Note: the PDK is modified. The flow below ran on IHP SG13G2 with a modified .lib file, in which the cells' delays, pin capacitances and power were randomly rescaled. The results are therefore not those of the original IHP SG13G2. The other PDK files (.lef, .gds, wire RC) are unchanged.

`src/rtl/ps2_pkg.sv`:
```
// Shared PS/2 definitions: transmit FSM states, completion codes, command bytes
// and the frame parity helper used by both the transmit and receive paths.
`timescale 1ns/1ps
package ps2_pkg;

  typedef enum logic [2:0] {
    ST_IDLE      = 3'd0,
    ST_INHIBIT   = 3'd1,
    ST_START     = 3'd2,
    ST_BITS      = 3'd3,
    ST_ACK       = 3'd4,
    ST_WAIT_IDLE = 3'd5,
    ST_DONE      = 3'd6
  } tx_state_e;

  localparam logic [1:0] ERR_OK        = 2'b00;
  localparam logic [1:0] ERR_NO_ACK    = 2'b01;
  localparam logic [1:0] ERR_FIRST_CLK = 2'b10;
  localparam logic [1:0] ERR_BIT_TMO   = 2'b11;

  localparam logic [7:0] CMD_ENABLE = 8'hF4;
  localparam logic [7:0] CMD_RESET  = 8'hFF;
  localparam logic [7:0] RSP_ACK    = 8'hFA;

  // PS/2 frames carry odd parity over the eight data bits
  function automatic logic odd_parity(input logic [7:0] data);
    return ~^data;
  endfunction

endpackage

```
`src/rtl/ps2_line_filter.sv`:
```
// Two-flop synchronizer plus stability filter for a PS/2 pad; emits a one-cycle
// pulse when the filtered level falls from 1 to 0.
`timescale 1ns/1ps
module ps2_line_filter #(
  parameter int FILTER_LEN = 8
) (
  input  logic clk,
  input  logic rst,
  input  logic line_in,
  output logic line_sync,
  output logic fall
);

  localparam int CW = (FILTER_LEN > 1) ? $clog2(FILTER_LEN + 1) : 1;

  logic [1:0]    sync_r;
  logic          filt_r;
  logic          fall_r;
  logic [CW-1:0] cnt_r;
  logic          stable_s;

  assign stable_s  = (cnt_r == CW'(FILTER_LEN - 1));
  assign line_sync = sync_r[1];
  assign fall      = fall_r;

  // Synchronize, then accept a new level only after FILTER_LEN consecutive differing samples
  always_ff @(posedge clk or posedge rst) begin
    if (rst) begin
      sync_r <= 2'b11;
      filt_r <= 1'b1;
      fall_r <= 1'b0;
      cnt_r  <= {CW{1'b0}};
    end else begin
      sync_r <= {sync_r[0], line_in};
      fall_r <= 1'b0;
      if (sync_r[1] == filt_r) begin
        cnt_r <= {CW{1'b0}};
      end else if (stable_s) begin
        filt_r <= sync_r[1];
        fall_r <= filt_r;
        cnt_r  <= {CW{1'b0}};
      end else begin
        cnt_r <= cnt_r + CW'(1);
      end
    end
  end

endmodule

```
`src/rtl/ps2_host_tx.sv`:
```
// Host-to-device PS/2 transmitter: inhibits the bus, issues request-to-send and
// shifts one command byte out on device-generated clocks, then checks the ACK.
`timescale 1ns/1ps
module ps2_host_tx
  import ps2_pkg::*;
#(
  parameter int INHIBIT_CYCLES    = 12_000,
  parameter int START_HOLD        = 200,
  parameter int FIRST_CLK_TIMEOUT = 1_500_000,
  parameter int BIT_TIMEOUT       = 20_000,
  parameter int FILTER_LEN        = 8
) (
  input  logic       clk,
  input  logic       rst,
  input  logic       tx_valid,
  input  logic [7:0] tx_data,
  output logic       tx_ready,
  output logic       busy,
  output logic       tx_done,
  output logic       tx_err,
  output logic [1:0] err_code,
  input  logic       ps2_clk_in,
  input  logic       ps2_data_in,
  output logic       ps2_clk_oe,
  output logic       ps2_data_oe
);

  localparam int MAX_AB = (INHIBIT_CYCLES > START_HOLD) ? INHIBIT_CYCLES : START_HOLD;
  localparam int MAX_CD = (FIRST_CLK_TIMEOUT > BIT_TIMEOUT) ? FIRST_CLK_TIMEOUT : BIT_TIMEOUT;
  localparam int MAX_CYC = (MAX_AB > MAX_CD) ? MAX_AB : MAX_CD;
  localparam int CNT_W = $clog2(MAX_CYC + 1);

  tx_state_e    state_r, state_s;
  logic [CNT_W-1:0] cnt_r;
  logic [3:0]   bit_cnt_r, bit_cnt_s;
  logic [8:0]   shift_r;
  logic         drv_r, drv_s;
  logic [1:0]   err_pend_r, err_pend_s;
  logic [1:0]   data_sync_r;
  logic         accept_s, cnt_clr_s;
  logic         clk_oe_s, data_oe_s;
  logic         clk_sync_s, clk_fall_s, data_sync_s;
  logic         inhibit_hit_s, start_hit_s, first_hit_s, bit_hit_s, tmo_s;
  logic         clk_oe_r, data_oe_r, tx_ready_r, busy_r, tx_done_r, tx_err_r;
  logic [1:0]   err_code_r;

  ps2_line_filter #(.FILTER_LEN(FILTER_LEN)) u_clk_filter (
    .clk       (clk),
    .rst       (rst),
    .line_in   (ps2_clk_in),
    .line_sync (clk_sync_s),
    .fall      (clk_fall_s)
  );

  assign data_sync_s   = data_sync_r[1];
  assign inhibit_hit_s = (cnt_r == CNT_W'(INHIBIT_CYCLES - 1));
  assign start_hit_s   = (cnt_r == CNT_W'(START_HOLD - 1));
  assign first_hit_s   = (cnt_r == CNT_W'(FIRST_CLK_TIMEOUT - 1));
  assign bit_hit_s     = (cnt_r == CNT_W'(BIT_TIMEOUT - 1));
  assign tmo_s         = (bit_cnt_r == 4'd0) ? first_hit_s : bit_hit_s;

  assign ps2_clk_oe  = clk_oe_r;
  assign ps2_data_oe = data_oe_r;
  assign tx_ready    = tx_ready_r;
  assign busy        = busy_r;
  assign tx_done     = tx_done_r;
  assign tx_err      = tx_err_r;
  assign err_code    = err_code_r;

  // Next-state, frame bit selection and line-drive decode
  always_comb begin
    state_s    = state_r;
    bit_cnt_s  = bit_cnt_r;
    drv_s      = drv_r;
    err_pend_s = err_pend_r;
    accept_s   = 1'b0;
    cnt_clr_s  = 1'b0;
    clk_oe_s   = 1'b0;
    data_oe_s  = 1'b0;
    case (state_r)
      ST_IDLE: begin
        if (tx_valid) begin
          state_s    = ST_INHIBIT;
          accept_s   = 1'b1;
          err_pend_s = ERR_OK;
          bit_cnt_s  = 4'd0;
        end else begin
          state_s = ST_IDLE;
        end
      end
      ST_INHIBIT: begin
        if (inhibit_hit_s) state_s = ST_START;
        else               state_s = ST_INHIBIT;
      end
      ST_START: begin
        if (start_hit_s) begin
          state_s   = ST_BITS;
          drv_s     = 1'b1;
          bit_cnt_s = 4'd0;
        end else begin
          state_s = ST_START;
        end
      end
      ST_BITS: begin
        // Bits 0..7 are data, 8 is parity; fall #10 releases the line as the stop bit
        if (clk_fall_s) begin
          cnt_clr_s = 1'b1;
          if (bit_cnt_r <= 4'd8) begin
            drv_s     = ~shift_r[bit_cnt_r];
            bit_cnt_s = bit_cnt_r + 4'd1;
          end else begin
            drv_s     = 1'b0;
            bit_cnt_s = 4'd10;
            state_s   = ST_ACK;
          end
        end else if (tmo_s) begin
          state_s    = ST_DONE;
          drv_s      = 1'b0;
          err_pend_s = (bit_cnt_r == 4'd0) ? ERR_FIRST_CLK : ERR_BIT_TMO;
        end else begin
          state_s = ST_BITS;
        end
      end
      ST_ACK: begin
        if (clk_fall_s) begin
          cnt_clr_s  = 1'b1;
          err_pend_s = data_sync_s ? ERR_NO_ACK : ERR_OK;
          state_s    = ST_WAIT_IDLE;
        end else if (bit_hit_s) begin
          state_s    = ST_DONE;
          err_pend_s = ERR_BIT_TMO;
        end else begin
          state_s = ST_ACK;
        end
      end
      ST_WAIT_IDLE: begin
        if (clk_sync_s && data_sync_s) begin
          state_s = ST_DONE;
        end else if (bit_hit_s) begin
          state_s    = ST_DONE;
          err_pend_s = ERR_BIT_TMO;
        end else begin
          state_s = ST_WAIT_IDLE;
        end
      end
      ST_DONE: state_s = ST_IDLE;
      default: begin
        state_s = ST_IDLE;
        drv_s   = 1'b0;
      end
    endcase

    if (state_s != state_r) cnt_clr_s = 1'b1;
    else                    cnt_clr_s = cnt_clr_s;

    // Line drives follow the next state so timeouts release both lines on entry to DONE
    case (state_s)
      ST_INHIBIT: clk_oe_s = 1'b1;
      ST_START: begin
        clk_oe_s  = 1'b1;
        data_oe_s = 1'b1;
      end
      ST_BITS: data_oe_s = drv_s;
      default: begin
        clk_oe_s  = 1'b0;
        data_oe_s = 1'b0;
      end
    endcase
  end

  // State, counters, frame register and registered outputs
  always_ff @(posedge clk or posedge rst) begin
    if (rst) begin
      state_r     <= ST_IDLE;
      cnt_r       <= {CNT_W{1'b0}};
      bit_cnt_r   <= 4'd0;
      shift_r     <= 9'd0;
      drv_r       <= 1'b0;
      err_pend_r  <= ERR_OK;
      data_sync_r <= 2'b11;
      clk_oe_r    <= 1'b0;
      data_oe_r   <= 1'b0;
      tx_ready_r  <= 1'b1;
      busy_r      <= 1'b0;
      tx_done_r   <= 1'b0;
      tx_err_r    <= 1'b0;
      err_code_r  <= ERR_OK;
    end else begin
      state_r     <= state_s;
      bit_cnt_r   <= bit_cnt_s;
      drv_r       <= drv_s;
      err_pend_r  <= err_pend_s;
      data_sync_r <= {data_sync_r[0], ps2_data_in};
      clk_oe_r    <= clk_oe_s;
      data_oe_r   <= data_oe_s;
      tx_ready_r  <= (state_s == ST_IDLE);
      busy_r      <= (state_s != ST_IDLE);
      tx_done_r   <= (state_s == ST_DONE);
      if (cnt_clr_s) begin
        cnt_r <= {CNT_W{1'b0}};
      end else if (cnt_r != {CNT_W{1'b1}}) begin
        cnt_r <= cnt_r + CNT_W'(1);
      end else begin
        cnt_r <= cnt_r;
      end
      if (accept_s) begin
        shift_r <= {odd_parity(tx_data), tx_data};
      end else begin
        shift_r <= shift_r;
      end
      if (state_s == ST_DONE) begin
        tx_err_r   <= (err_pend_s != ERR_OK);
        err_code_r <= err_pend_s;
      end else begin
        tx_err_r   <= tx_err_r;
        err_code_r <= err_code_r;
      end
    end
  end

endmodule
```
`config.mk`:
```
export PLATFORM = ihp-sg13g2
export DESIGN_NAME = ps2_host_tx
export DESIGN_NICKNAME = d
export VERILOG_FILES = /design/src/rtl/ps2_pkg.sv /design/src/rtl/ps2_line_filter.sv /design/src/rtl/ps2_host_tx.sv
export SDC_FILE = /design/constraint.sdc
export NUM_CORES = 1
export LEC_CHECK = 0
export ABC_CLOCK_PERIOD_IN_PS = 1080
export BUFFER_PORTS_ARGS = -buffer_cell sg13g2_buf_1
export CAP_MARGIN = 20
export CORE_MARGIN = 24
export CORE_UTILIZATION = 60
export CTS_CLUSTER_SIZE = 6
export DETAILED_ROUTE_END_ITERATION = 8
export LIB_FILES = /design/modified/sg13g2_stdcell_typ_1p20V_25C.lib
export PLACE_DENSITY = 0.82
export SYNTH_ARGS = -nofsm -noshare
export SYNTH_HDL_FRONTEND = slang
export SYNTH_SLANG_ARGS = --single-unit
export TNS_END_PERCENT = 10
```
`constraint.sdc`:
```
create_clock -name clk -period 1.08 [get_ports clk]
set_clock_uncertainty 0.1 [all_clocks]
set_input_delay 0.054 -clock clk [delete_from_list [all_inputs] [get_ports clk]]
set_output_delay 0.054 -clock clk [all_outputs]
set_load 0.03 [all_outputs]
```
`ihp-sg13g2_excerpts/config.mk`:
```
# Excerpt of ihp-sg13g2/config.mk
# A value set with ?= is a default, which the design's own settings replace.
export DONT_USE_CELLS += \
sg13g2_lgcp_1 \
sg13g2_sighold \
sg13g2_slgcp_1 \
sg13g2_dfrbp_2
export IO_PLACER_V ?= Metal2
export IO_PLACER_H ?= Metal3
export CORE_MARGIN ?= 17.5
export PLACE_DENSITY ?= 0.65
export MIN_ROUTING_LAYER    ?= Metal2
export MAX_ROUTING_LAYER    ?= Metal5
```
`ihp-sg13g2_excerpts/tech.lef`:
```
# Excerpt of ihp-sg13g2/lef/sg13g2_tech.lef
LAYER Metal2
  TYPE ROUTING ;
  DIRECTION VERTICAL ;
  PITCH 0.48 ;
  WIDTH 0.20 ;
END Metal2
LAYER Metal3
  TYPE ROUTING ;
  DIRECTION HORIZONTAL ;
  PITCH 0.42 ;
  WIDTH 0.20 ;
END Metal3
LAYER Metal4
  TYPE ROUTING ;
  DIRECTION VERTICAL ;
  PITCH 0.48 ;
  WIDTH 0.20 ;
END Metal4
LAYER Metal5
  TYPE ROUTING ;
  DIRECTION HORIZONTAL ;
  PITCH 0.42 ;
  WIDTH 0.20 ;
END Metal5
# Excerpt of ihp-sg13g2/lef/sg13g2_stdcell.lef
SITE CoreSite
  CLASS CORE ;
  SIZE 0.48 BY 3.78 ;
END CoreSite
```
`ihp-sg13g2_excerpts/setRC.tcl`:
```
# Excerpt of ihp-sg13g2/setRC.tcl
# Resistance in kohm and capacitance in pF, per um of wire. Final timing uses extracted values instead.
set_layer_rc -layer Metal2 -resistance 2.53519E-03 -capacitance 1.69121E-04
set_layer_rc -layer Metal3 -resistance 1.54329E-03 -capacitance 1.82832E-04
set_layer_rc -layer Metal4 -resistance 6.31424E-04 -capacitance 1.66454E-04
set_layer_rc -layer Metal5 -resistance 6.84051E-04 -capacitance 8.57431E-05
set_wire_rc -signal -resistance 2.07259E-03 -capacitance 1.73072E-04
set_wire_rc -clock -resistance 2.48603E-03 -capacitance 1.44812E-04
```
`ihp-sg13g2_excerpts/modified/cells.lib`:
```
/* modified .lib: these are not the original PDK's values */
/* Excerpt of the modified library that the flow read. It holds, for a selection of cell families,
   the type with the most instances after synthesis. Some cells of the worst setup path after
   synthesis are included. Some of that path's arcs have their delay table, with only the index
   points near the path's slews and loads. Of an arc's conditions, only those that set its delay on
   the path are kept. Further tables are examples, with their first few index points only.
   Everything else is left out. */
/* /design/modified/sg13g2_stdcell_typ_1p20V_25C.lib (modified) */
library (sg13g2_stdcell_typ_1p20V_25C) {
  delay_model : table_lookup;
  capacitive_load_unit (1,pf);
  leakage_power_unit : "1pW";
  time_unit : "1ns";
  voltage_unit : "1V";
  nom_voltage : 1.2;
  power_lut_template (POWER_7x7ds1) {
    variable_1 : input_transition_time;
    variable_2 : total_output_net_capacitance;
  }
  lu_table_template (TIMING_DELAY_7x7ds1) {
    variable_1 : input_net_transition;
    variable_2 : total_output_net_capacitance;
  }
  power_lut_template (passive_POWER_7x1ds1) {
    variable_1 : input_transition_time;
  }
  cell (sg13g2_a21oi_1) {
    area : 9.072;
    cell_leakage_power : 40.0669;
    pin (Y) {
      direction : "output";
      function : "!((A1*A2)+B1)";
      max_capacitance : 0.3;
    }
    pin (A1) {
      direction : "input";
      capacitance : 0.00256183;
    }
    pin (A2) {
      direction : "input";
      capacitance : 0.00259207;
    }
    pin (B1) {
      direction : "input";
      capacitance : 0.00244655;
    }
  }
  cell (sg13g2_a22oi_1) {
    area : 10.8486;
    pin (Y) {
      direction : "output";
      function : "!((A1*A2)+(B1*B2))";
      max_capacitance : 0.3;
      timing () {
        related_pin : "B1";
        timing_sense : negative_unate;
        timing_type : combinational;
        when : "(A1 * !A2)";
        cell_rise (TIMING_DELAY_7x7ds1) {
          index_1 ("0.0186, 0.0966");
          index_2 ("0.001, 0.0234");
          values ( \
            "0.0410488, 0.136285", \
            "0.0630674, 0.162163" \
          );
        }
      }
    }
    pin (A1) {
      direction : "input";
      capacitance : 0.00263807;
    }
    pin (A2) {
      direction : "input";
      capacitance : 0.00263134;
    }
    pin (B1) {
      direction : "input";
      capacitance : 0.00258219;
    }
    pin (B2) {
      direction : "input";
      capacitance : 0.00256308;
    }
  }
  cell (sg13g2_and2_1) {
    area : 9.072;
    cell_leakage_power : 74.3094;
    pin (X) {
      direction : "output";
      function : "(A*B)";
      max_capacitance : 0.3;
    }
    pin (A) {
      direction : "input";
      capacitance : 0.00177979;
    }
    pin (B) {
      direction : "input";
      capacitance : 0.00177528;
    }
  }
  cell (sg13g2_and4_1) {
    area : 14.5152;
    pin (X) {
      direction : "output";
      function : "(A*B*C*D)";
      max_capacitance : 0.3;
      timing () {
        related_pin : "B";
        timing_sense : positive_unate;
        timing_type : combinational;
        cell_rise (TIMING_DELAY_7x7ds1) {
          index_1 ("0.0186, 0.0966");
          index_2 ("0.001, 0.0234, 0.039");
          values ( \
            "0.0842048, 0.139126, 0.168804", \
            "0.10365, 0.15876, 0.188749" \
          );
        }
      }
    }
    pin (A) {
      direction : "input";
      capacitance : 0.00165884;
    }
    pin (B) {
      direction : "input";
      capacitance : 0.00174705;
    }
    pin (C) {
      direction : "input";
      capacitance : 0.00174383;
    }
    pin (D) {
      direction : "input";
      capacitance : 0.0017494;
    }
  }
  cell (sg13g2_buf_1) {
    area : 7.2576;
    cell_leakage_power : 72.8092;
    pin (X) {
      direction : "output";
      function : "A";
      max_capacitance : 0.3;
    }
    pin (A) {
      direction : "input";
      capacitance : 0.00228602;
    }
  }
  cell (sg13g2_buf_2) {
    area : 9.072;
    pin (X) {
      direction : "output";
      function : "A";
      max_capacitance : 0.6;
      timing () {
        related_pin : "A";
        timing_sense : positive_unate;
        timing_type : combinational;
        cell_rise (TIMING_DELAY_7x7ds1) {
          index_1 ("0.0186, 0.0966");
          index_2 ("0.001, 0.0468, 0.078");
          values ( \
            "0.0470974, 0.10601, 0.142772", \
            "0.0785471, 0.138367, 0.17509" \
          );
        }
      }
    }
    pin (A) {
      direction : "input";
      capacitance : 0.00264545;
    }
  }
  cell (sg13g2_dfrbpq_1) {
    area : 48.9888;
    cell_leakage_power : 316.52;
    pin (Q) {
      direction : "output";
      function : "IQ";
      max_capacitance : 0.3;
      timing () {
        related_pin : "CLK";
        timing_sense : non_unate;
        timing_type : rising_edge;
        cell_rise (TIMING_DELAY_7x7ds1) {
          index_1 ("0.0186, 0.0966, 0.174");
          index_2 ("0.001, 0.0234, 0.039");
          values ( \
            "0.10004, 0.141796, 0.169518", \
            "0.124085, 0.166209, 0.194006", \
            "0.140513, 0.18256, 0.210349" \
          );
        }
      }
    }
    pin (CLK) {
      direction : "input";
      capacitance : 0.00238192;
      internal_power () {
        rise_power (passive_POWER_7x1ds1) {
          index_1 ("0.0186, 0.0966, 0.174");
          values ( \
            "0.0102735, 0.00991427, 0.00993882" \
          );
        }
      }
    }
    pin (D) {
      direction : "input";
      capacitance : 0.00122087;
    }
    pin (RESET_B) {
      direction : "input";
      capacitance : 0.00437453;
    }
    ff (IQ,IQN) {
      clear : "RESET_B'";
      clocked_on : "CLK";
      next_state : "D";
    }
  }
  cell (sg13g2_inv_1) {
    area : 5.4432;
    cell_leakage_power : 23.9412;
    pin (Y) {
      direction : "output";
      function : "!(A)";
      max_capacitance : 0.3;
      timing () {
        related_pin : "A";
        timing_sense : negative_unate;
        timing_type : combinational;
        cell_rise (TIMING_DELAY_7x7ds1) {
          index_1 ("0.0186, 0.0966, 0.174");
          index_2 ("0.001, 0.0234, 0.039");
          values ( \
            "0.0127501, 0.0526361, 0.0794449", \
            "0.0246967, 0.078975, 0.106852", \
            "0.0306648, 0.0998386, 0.130967" \
          );
        }
      }
    }
    pin (A) {
      direction : "input";
      capacitance : 0.00209324;
    }
  }
  cell (sg13g2_mux2_1) {
    area : 18.144;
    cell_leakage_power : 108.389;
    pin (X) {
      direction : "output";
      function : "(!S*A0)+(S*A1)";
      max_capacitance : 0.3;
      timing () {
        related_pin : "A0";
        timing_sense : positive_unate;
        timing_type : combinational;
        cell_rise (TIMING_DELAY_7x7ds1) {
          index_1 ("0.0186, 0.0966, 0.174");
          index_2 ("0.001, 0.0234, 0.039");
          values ( \
            "0.0412141, 0.0780547, 0.101211", \
            "0.0597405, 0.0967547, 0.119962", \
            "0.0723476, 0.109828, 0.133109" \
          );
        }
      }
    }
    pin (A0) {
      direction : "input";
      capacitance : 0.00222444;
    }
    pin (A1) {
      direction : "input";
      capacitance : 0.00230769;
    }
    pin (S) {
      direction : "input";
      capacitance : 0.00404025;
    }
  }
  cell (sg13g2_nand2_1) {
    area : 7.2576;
    cell_leakage_power : 47.1224;
    pin (Y) {
      direction : "output";
      function : "!(A*B)";
      max_capacitance : 0.3;
    }
    pin (A) {
      direction : "input";
      capacitance : 0.00294365;
    }
    pin (B) {
      direction : "input";
      capacitance : 0.00303768;
    }
  }
  cell (sg13g2_nand4_1) {
    area : 10.8864;
    pin (Y) {
      direction : "output";
      function : "!(A*B*C*D)";
      max_capacitance : 0.3;
      timing () {
        related_pin : "B";
        timing_sense : negative_unate;
        timing_type : combinational;
        cell_fall (TIMING_DELAY_7x7ds1) {
          index_1 ("0.0186, 0.0966");
          index_2 ("0.001, 0.0234, 0.039");
          values ( \
            "0.0484318, 0.169455, 0.252642", \
            "0.0660311, 0.191233, 0.274828" \
          );
        }
      }
    }
    pin (A) {
      direction : "input";
      capacitance : 0.00292845;
    }
    pin (B) {
      direction : "input";
      capacitance : 0.00307055;
    }
    pin (C) {
      direction : "input";
      capacitance : 0.00308965;
    }
    pin (D) {
      direction : "input";
      capacitance : 0.00305933;
    }
  }
  cell (sg13g2_nor2_1) {
    area : 7.2576;
    cell_leakage_power : 33.9986;
    pin (Y) {
      direction : "output";
      function : "!(A+B)";
      max_capacitance : 0.3;
      timing () {
        related_pin : "A";
        timing_sense : negative_unate;
        timing_type : combinational;
        cell_fall (TIMING_DELAY_7x7ds1) {
          index_1 ("0.0186, 0.0966");
          index_2 ("0.001, 0.0234");
          values ( \
            "0.0135794, 0.0413961", \
            "0.0277758, 0.0665534" \
          );
        }
      }
      internal_power () {
        related_pin : "B";
        rise_power (POWER_7x7ds1) {
          index_1 ("0.0186, 0.0966");
          index_2 ("0.001, 0.0234");
          values ( \
            "0.00199674, 0.00237021", \
            "0.00192217, 0.00214379" \
          );
        }
      }
    }
    pin (A) {
      direction : "input";
      capacitance : 0.00215888;
    }
    pin (B) {
      direction : "input";
      capacitance : 0.00207253;
    }
  }
  cell (sg13g2_o21ai_1) {
    area : 9.072;
    cell_leakage_power : 81.0496;
    pin (Y) {
      direction : "output";
      function : "!((A1+A2)*B1)";
      max_capacitance : 0.3;
      timing () {
        related_pin : "A1";
        timing_sense : negative_unate;
        timing_type : combinational;
        cell_rise (TIMING_DELAY_7x7ds1) {
          index_1 ("0.0186, 0.0966");
          index_2 ("0.001, 0.0234, 0.039");
          values ( \
            "0.0501311, 0.16772, 0.248238", \
            "0.0715112, 0.192024, 0.272754" \
          );
        }
      }
      internal_power () {
        related_pin : "B1";
        rise_power (POWER_7x7ds1) {
          index_1 ("0.0186, 0.0966");
          index_2 ("0.001, 0.0234, 0.039");
          values ( \
            "0.00131187, 0.00170969, 0.00170378", \
            "0.00119306, 0.00152686, 0.00155704" \
          );
        }
      }
    }
    pin (A1) {
      direction : "input";
      capacitance : 0.00262981;
    }
    pin (A2) {
      direction : "input";
      capacitance : 0.00260567;
    }
    pin (B1) {
      direction : "input";
      capacitance : 0.00250351;
    }
  }
  cell (sg13g2_or2_1) {
    area : 9.072;
    cell_leakage_power : 87.3202;
    pin (X) {
      direction : "output";
      function : "(A+B)";
      max_capacitance : 0.3;
    }
    pin (A) {
      direction : "input";
      capacitance : 0.00212313;
    }
    pin (B) {
      direction : "input";
      capacitance : 0.00197552;
    }
  }
  cell (sg13g2_or3_1) {
    area : 12.7008;
    pin (X) {
      direction : "output";
      function : "(A+B+C)";
      max_capacitance : 0.3;
      timing () {
        related_pin : "B";
        timing_sense : positive_unate;
        timing_type : combinational;
        cell_fall (TIMING_DELAY_7x7ds1) {
          index_1 ("0.0186, 0.0966, 0.174");
          index_2 ("0.001, 0.0234");
          values ( \
            "0.0640535, 0.101547", \
            "0.078136, 0.115764", \
            "0.0885845, 0.127003" \
          );
        }
      }
    }
    pin (A) {
      direction : "input";
      capacitance : 0.00223104;
    }
    pin (B) {
      direction : "input";
      capacitance : 0.00217376;
    }
    pin (C) {
      direction : "input";
      capacitance : 0.00206665;
    }
  }
  cell (sg13g2_xnor2_1) {
    area : 14.5152;
    cell_leakage_power : 111.017;
    pin (Y) {
      direction : "output";
      function : "!(A^B)";
      max_capacitance : 0.3;
      timing () {
        related_pin : "A";
        timing_sense : non_unate;
        timing_type : combinational;
        cell_rise (TIMING_DELAY_7x7ds1) {
          index_1 ("0.0186, 0.0966, 0.174");
          index_2 ("0.001, 0.0234");
          values ( \
            "0.0500444, 0.171502", \
            "0.0753828, 0.201096", \
            "0.0911234, 0.226658" \
          );
        }
      }
    }
    pin (A) {
      direction : "input";
      capacitance : 0.00573423;
    }
    pin (B) {
      direction : "input";
      capacitance : 0.00519008;
    }
  }
}
```
Results with the modified .lib:
== Word level (Yosys, flattened, before mapping) ==
Cells that the tools add are included.

* Flip-flop bits (word level): 58
* Word-level logic and storage cells: 106
* Bits of input ports: 13
* Output and inout port bits: 8

* Equality and inequality tests: 21
* Add/subtract/negate cells: 3
* Magnitude comparators: 2
* Bitwise logic cells: 2
* Multiplexer cells: 46
* Reductions and logical operators: 14

{| class="wikitable"
|+ Operators by type and width
! cell !! number
|-
| 2-to-1 mux 21 bit || 2
|-
| 2-to-1 mux 4 bit || 6
|-
| 2-to-1 mux 2 bit || 11
|-
| adder 21 x 1 -> 21 bit (second input constant) || 1
|-
| equality test 21 x 14 -> 1 bit (second input constant) || 1
|-
| equality test 21 x 15 -> 1 bit (second input constant) || 1
|-
| equality test 21 bit (second input constant) || 1
|-
| equality test 21 x 8 -> 1 bit (second input constant) || 1
|-
| inequality test 21 bit (second input constant) || 1
|-
| 2-to-1 mux 1 bit || 18
|-
| one-hot mux 3 bit (6 select lines) || 1
|-
| equality test 3 x 2 -> 1 bit (second input constant) || 4
|-
| equality test 3 bit (second input constant) || 4
|-
| one-hot mux 4 bit (3 select lines) || 1
|-
| 2-to-1 mux 3 bit || 3
|-
| adder 4 x 1 -> 4 bit (second input constant) || 2
|-
| one-hot mux 2 bit (4 select lines) || 1
|-
| XNOR reduction 8 bit || 1
|-
| equality test 3 x 1 -> 1 bit (second input constant) || 2
|-
| zero test 3 bit || 2
|-
| nonzero test 3 bit || 2
|-
| less-than comparator 4 x 5 -> 1 bit (second input constant) || 1
|-
| OR reduction 5 bit || 1
|-
| binary-select mux 1 bit (select 4 bit) || 1
|-
| other kinds (15) || 19
|}

== Depth between registers and ports, before layout ==
* Word-level depth: 8
* Gate-level depth with buffers: 9

== Modules after synthesis ==
Synthesis repeated with hierarchy kept, for this count alone.

* Cells, all modules: 329
* Area total of the unflattened synthesis: 5668.1 µm²

{| class="wikitable"
|+ Modules (own cells, without submodules)
! module !! seq. area each (µm²) !! area each (µm²) !! times used !! cells each
|-
| ps2_host_tx || 2449.4 || 5123.8 || 1 || 305
|-
| ps2_line_filter || 391.9 || 544.3 || 1 || 24
|}

== Least setup slack after synthesis ==
No wires, ideal clock.

* Kind: register to register
* Start point: register cnt_r[1]
* End point: register cnt_r[0]
* Period minus slack after synthesis: 0.983 ns
* Data required time: 0.907 ns
* Buffers on the path: 2
* Cell stages (with the launch flop): 10
* Path slack: 0.097 ns
* Arrival: 0.810 ns
* Cells stage by stage: dfrbpq_1 > and4_1 > buf_8 > nand4_1 > or3_1 > a22oi_1 > nand4_1 > a22oi_1 > buf_2 > nor2_1

* Longest elaborated chain between the ends: 8

{| class="wikitable"
|+ RTL lines
! element !! line !! source
|-
| from (decl) || ps2_host_tx.sv:34 || <nowiki>logic [CNT_W-1:0] cnt_r;</nowiki>
|-
| from (signal assigned) || ps2_host_tx.sv:175 || <nowiki>cnt_r <= {CNT_W{1'b0}};</nowiki>
|-
| from (signal assigned) || ps2_host_tx.sv:200 || <nowiki>cnt_r <= {CNT_W{1'b0}};</nowiki>
|-
| from (signal assigned) || ps2_host_tx.sv:202 || <nowiki>cnt_r <= cnt_r + CNT_W'(1);</nowiki>
|-
| equality test 21 x 15 -> 1 bit / equality test 21 bit (equally long branches) || ps2_host_tx.sv:59, ps2_host_tx.sv:58 ||
|-
| 2-to-1 mux 1 bit || ps2_host_tx.sv:60 || <nowiki>assign tmo_s = (bit_cnt_r == 4'd0) ? first_hit_s : bit_hit_s;</nowiki>
|-
| 2-to-1 mux 3 bit || ps2_host_tx.sv:116 || <nowiki>end else if (tmo_s) begin</nowiki>
|-
| 2-to-1 mux 3 bit || ps2_host_tx.sv:106 || <nowiki>if (clk_fall_s) begin</nowiki>
|-
| one-hot mux 3 bit (6 select lines) (*) || ps2_host_tx.sv:80 || <nowiki>case (state_r)</nowiki>
|-
| net state_s[0] || ps2_host_tx.sv:33 || <nowiki>tx_state_e state_r, state_s;</nowiki>
|-
| inequality test 3 bit (*) || ps2_host_tx.sv:153 || <nowiki>if (state_s != state_r) cnt_clr_s = 1'b1;</nowiki>
|-
| 2-to-1 mux 1 bit (*) || ps2_host_tx.sv:153 ||
|-
| 2-to-1 mux 21 bit / nonzero test 2 bit (equally long branches) || n/a ||
|}

The timed path passes the listed nets; every way through them passes the cells marked *.
A chain may end at the register's enable or synchronous reset.

== Final worst setup path ==
* Start point: register cnt_r[3]
* End point: register cnt_r[11]

The elaborated chain is that of the path after synthesis.

== Cells and area after synthesis, for the excerpt's cell types ==
{| class="wikitable"
|+ Instances and area
! library cell !! number !! total area (µm²)
|-
| dfrbpq_1 || 58 || 2841.4
|-
| nor2_1 || 45 || 326.6
|-
| o21ai_1 || 30 || 272.2
|-
| nand2_1 || 30 || 217.7
|-
| inv_1 || 19 || 103.4
|-
| xnor2_1 || 15 || 217.7
|-
| mux2_1 || 13 || 235.9
|-
| and2_1 || 12 || 108.9
|-
| nand4_1 || 11 || 119.8
|-
| a21oi_1 || 9 || 81.6
|-
| buf_1 || 8 || 58.1
|-
| a22oi_1 || 5 || 54.2
|-
| buf_2 || 4 || 36.3
|-
| and4_1 || 3 || 43.5
|-
| or2_1 || 3 || 27.2
|-
| or3_1 || 1 || 12.7
|-
| other types (14) || 71 || 836.4
|-
| all cells || 337 || 5593.6
|}

== Slew, load and delay along the worst setup path after synthesis ==
No wires, ideal clock.

* Kind: register to register
* Clock arrival at the launching flip-flop: 0.0000 ns

{| class="wikitable"
|+ Arcs
! library cell !! arc !! edges !! input slew (ns) !! load (pF) !! arc delay (ns)
|-
| dfrbpq_1 || CLK to Q || rise to rise || 0.0000 || 0.0147 || 0.1198
|-
| and4_1 || B to X || rise to rise || 0.0446 || 0.0088 || 0.1098
|-
| buf_8 || A to X || rise to rise || 0.0404 || 0.0194 || 0.0618
|-
| nand4_1 || D to Y || rise to fall || 0.0203 || 0.0085 || 0.0974
|-
| or3_1 || B to X || fall to fall || 0.0908 || 0.0098 || 0.0918
|-
| a22oi_1 || B1 to Y || fall to rise || 0.0274 || 0.0050 || 0.0606
|-
| nand4_1 || B to Y || rise to fall || 0.0596 || 0.0037 || 0.0725
|-
| a22oi_1 || B1 to Y || fall to rise || 0.0563 || 0.0075 || 0.0800
|-
| buf_2 || A to X || rise to rise || 0.0766 || 0.0214 || 0.0970
|-
| nor2_1 || A to Y || rise to fall || 0.0473 || 0.0012 || 0.0191
|}

* Arrival: 0.8098 ns
* Data required time: 0.9066 ns
* Path slack: 0.0968 ns

Results with the modified .lib:
==> results.md <==
- CP Data Required Time: 1180 ps
- Die Y: 145 um
- Initial core utilization: 63.9%
- Post-Syn Nets: 350
- Vias in the first global route: 2,752
- Largest cells by area after synthesis: dfrbpq_1, nor2_1, o21ai_1, mux2_1, nand2_1
- Min-delay src: data_sync_r[0]
- Hpwl dp: 7.34 mm
- Die area: 20,900 sq um
- Final hold violations: 0
- Max Clock Freq: 902 MHz
- Sequential cell area fraction in the yosys report: 50.8%
- CP startpoint kind: flop
- Dpl cell area: 5990 sq um
- Initial DRC Count: 235
- Die width: 145 um
- Mapped Cells: 337
- Most frequent cells after synthesis: dfrbpq_1, nor2_1, nand2_1, o21ai_1, inv_1
- GRT Residual Overflow: 0
- First-pass GRT wire length: 16.8 mm
- R2r setup slk: -30 ps
- Final std cells w/o fill: 428
- H-tree lvl count: 4
- Synth warn: 1
- Wire length per cell: 24.4 um
- Max cap viols: 0
- Via count: 2,731
- DRC errors left: 0
- FF-to-FF path depth: 9
- Placed cells: 387
- Status: finished with violations
- Worst setup margin: -28.4 ps
- Tapcells: 0
- Max-fanout violation count: 1
- Core area: 8750 sq um
- Num ports: 21
- Failing checks: max-fanout violations, negative setup slack
- Dpl ws: -25.4 ps
- Final period utilization: 103%
- Mean Syn Cell Area: 16.6 sq um
- Reg-to-reg startpoint: cnt_r[3]
- Layout area overhead: 20.9%
- Most frequent cell after synthesis: dfrbpq_1
- Kind of critical path: flop to flop
- End of the worst register-to-register path: cnt_r[11]
- Cell Pwr Density: 647 nW/um^2
- CTS Buffer Depth: 2
- Critical Path Sink Type: flop
- Num rows: 24
- I/O Buffers: 20
- Gp weighted congestion: 0.481
- Final nets: 437
- Crit Path Max Fanout: 5
- Max-slew headroom: 93.0%
- Post-synth top flop: dfrbpq_1
- Min-Delay Path Depth: 0
- DRT Pass-1 Iters: 4
- Antenna-violating nets left: 0
- RSZ-0062 raised after global routing: yes
- Clock net sink count: 58
- CTS tree: built
- Share of cells above drive strength 1: 12.4%
- Shortest period the worst path allows: 1110 ps
- Pleak: 86.3 nW
- Initial antenna violation count: 0
- Final slew viol count: 0
- CTS buffer count: 17
- Cell taking the most area after synthesis: dfrbpq_1
- GRT Util Overall: 6.96%
- Root buf cell: buf_4
- Clock latency on the worst-skew pair: 270 ps
- Critical Path AT: 1210 ps
- Setup violators final: 18
- Synth Register Bits: 58
- Area share of the largest cell type after synthesis: 50.8%
- Maximum vdd drop: 4.83 mV
- Largest net degree at the start of global routing: 17
- Distinct cells, synth: 30
- Non-Filler Cell Area, Final: 6760 sq um
- Worst Tran Pin Value: 174 ps
- Synthesized cell area: 5590 sq um
- Clock Pin Slew Worst Setup and Hold Paths: 20 ps
- Hold EP: data_sync_r[1]
- Vias/cell: 6.38
- Final wirelength: 10.4 mm
- Worst hold-check path type: flop to flop
- N_diodes: 0
[cells by family (layout without fill, tap and decap cells)]
kind of cell	count (synthesis)	count (layout)	share of synthesized area, %
AND/OR/NAND/NOR	159	159	25.0
flip-flops	58	58	50.8
AO/OA/AOI/OAI	48	48	8.30
buffers and inverters	33	124	4.09
XOR/XNOR	24	24	6.23
multiplexers	15	15	5.58
[worst max-delay path, stage by stage, from the launching register on]
cell and delay, ps:
dfrbpq_2 120, and4_2 140, nand4_1 130, or3_1 90
a22oi_1 70, nand4_1 110, a22oi_1 90, buf_2 100
buf_2 70, nor2_1 20
[where the power goes]
part | internal, mW | switching [mW]
clock network | 0.909 | 0.586
logic | 0.0640 | 0.0756
registers | 2.71 | 0.0348
total | 3.68 | 0.696
[state kept, by name, indices dropped and copies added (netlist names), 2 cells and up]
register / cells
u_clk_filter.sync_r: 2
bit_cnt_r: 4
err_pend_r: 2
shift_r: 9
data_sync_r: 2
cnt_r: 21
err_code: 2
u_clk_filter.cnt_r: 4
state_r: 3
[placed cells by master (no fill, tap or decap), types with 6 or more instances in the layout]
| cell type | Yosys | layout |
|---|---|---|
| a21oi_1 | 9 | 8 |
| and2_1 | 12 | 12 |
| buf_1 | 8 | 52 |
| buf_2 | 4 | 18 |
| buf_8 | 1 | 20 |
| dfrbpq_1 | 58 | 53 |
| dlygate4sd3_1 | 0 | 12 |
| inv_1 | 19 | 19 |
| mux2_1 | 13 | 13 |
| nand2_1 | 30 | 30 |
| nand2b_1 | 9 | 9 |
| nand3_1 | 14 | 14 |
| nand4_1 | 11 | 11 |
| nor2_1 | 45 | 43 |
| nor2b_1 | 8 | 8 |
| nor3_1 | 6 | 6 |
| o21ai_1 | 30 | 30 |
| xnor2_1 | 15 | 15 |
| xor2_1 | 9 | 9 |
[how the worst max path moves through the flow]
stage,start,cells past startpoint,end,slack [ps]
6_report,cnt_r[3],9,cnt_r[11],-30
5_1_grt,cnt_r[2],9,cnt_r[10],-60
4_1_cts,cnt_r[3],9,cnt_r[10],1
3_5_place_dp,cnt_r[18],9,cnt_r[10],-30
3_3_place_gp,cnt_r[20],9,cnt_r[12],-3
2_1_floorplan,cnt_r[1],9,cnt_r[0],100
[through the flow]
stage | utilization [%] | setup TNS (ps) | total power, mW | hold slack (ps)
6_report | 77.2 | -399 | 4.38 | 20.5
5_1_grt | 77.2 | -1080 | 4.54 | 23.5
4_1_cts | 76.4 | 0 | 4.40 | 20.1
3_5_place_dp | 68.5 | -157 | 2.87 | 17.0
3_3_place_gp | 68.5 | -9.65 | 2.86 | 17.3
2_1_floorplan | - | 0 | 2.83 | -14.7
[timing repair]
action / 4_1_cts / 5_1_grt
hold buffers: 12 / 0
hold endpoints to repair: 15 / 0
setup endpoints to repair: 15 / 27
setup buffers: 3 / 3
pin swaps: 1 / 7
gates resized for setup: 3 / 15
[metal layers]
layer | track usage [%] | wire length [um] | vias to the layer above
Metal5 | 0 | 0 | -
Metal2 | 17.6 | 5530 | 1244
Metal1 | - | - | 1378
Metal3 | 10.7 | 4370 | 109
Metal4 | 0.280 | 554 | 0
[cell type report]
type | count | area [sq um]
Timing Repair Buffer | 81 | 791
Inverter | 20 | 111
Sequential cell | 58 | 2850
Fill cell | 342 | 1990
Clock buffer | 23 | 446
Multi-Input combinational cell | 246 | 2560
Note: power is estimated with default switching activity, not from simulation.
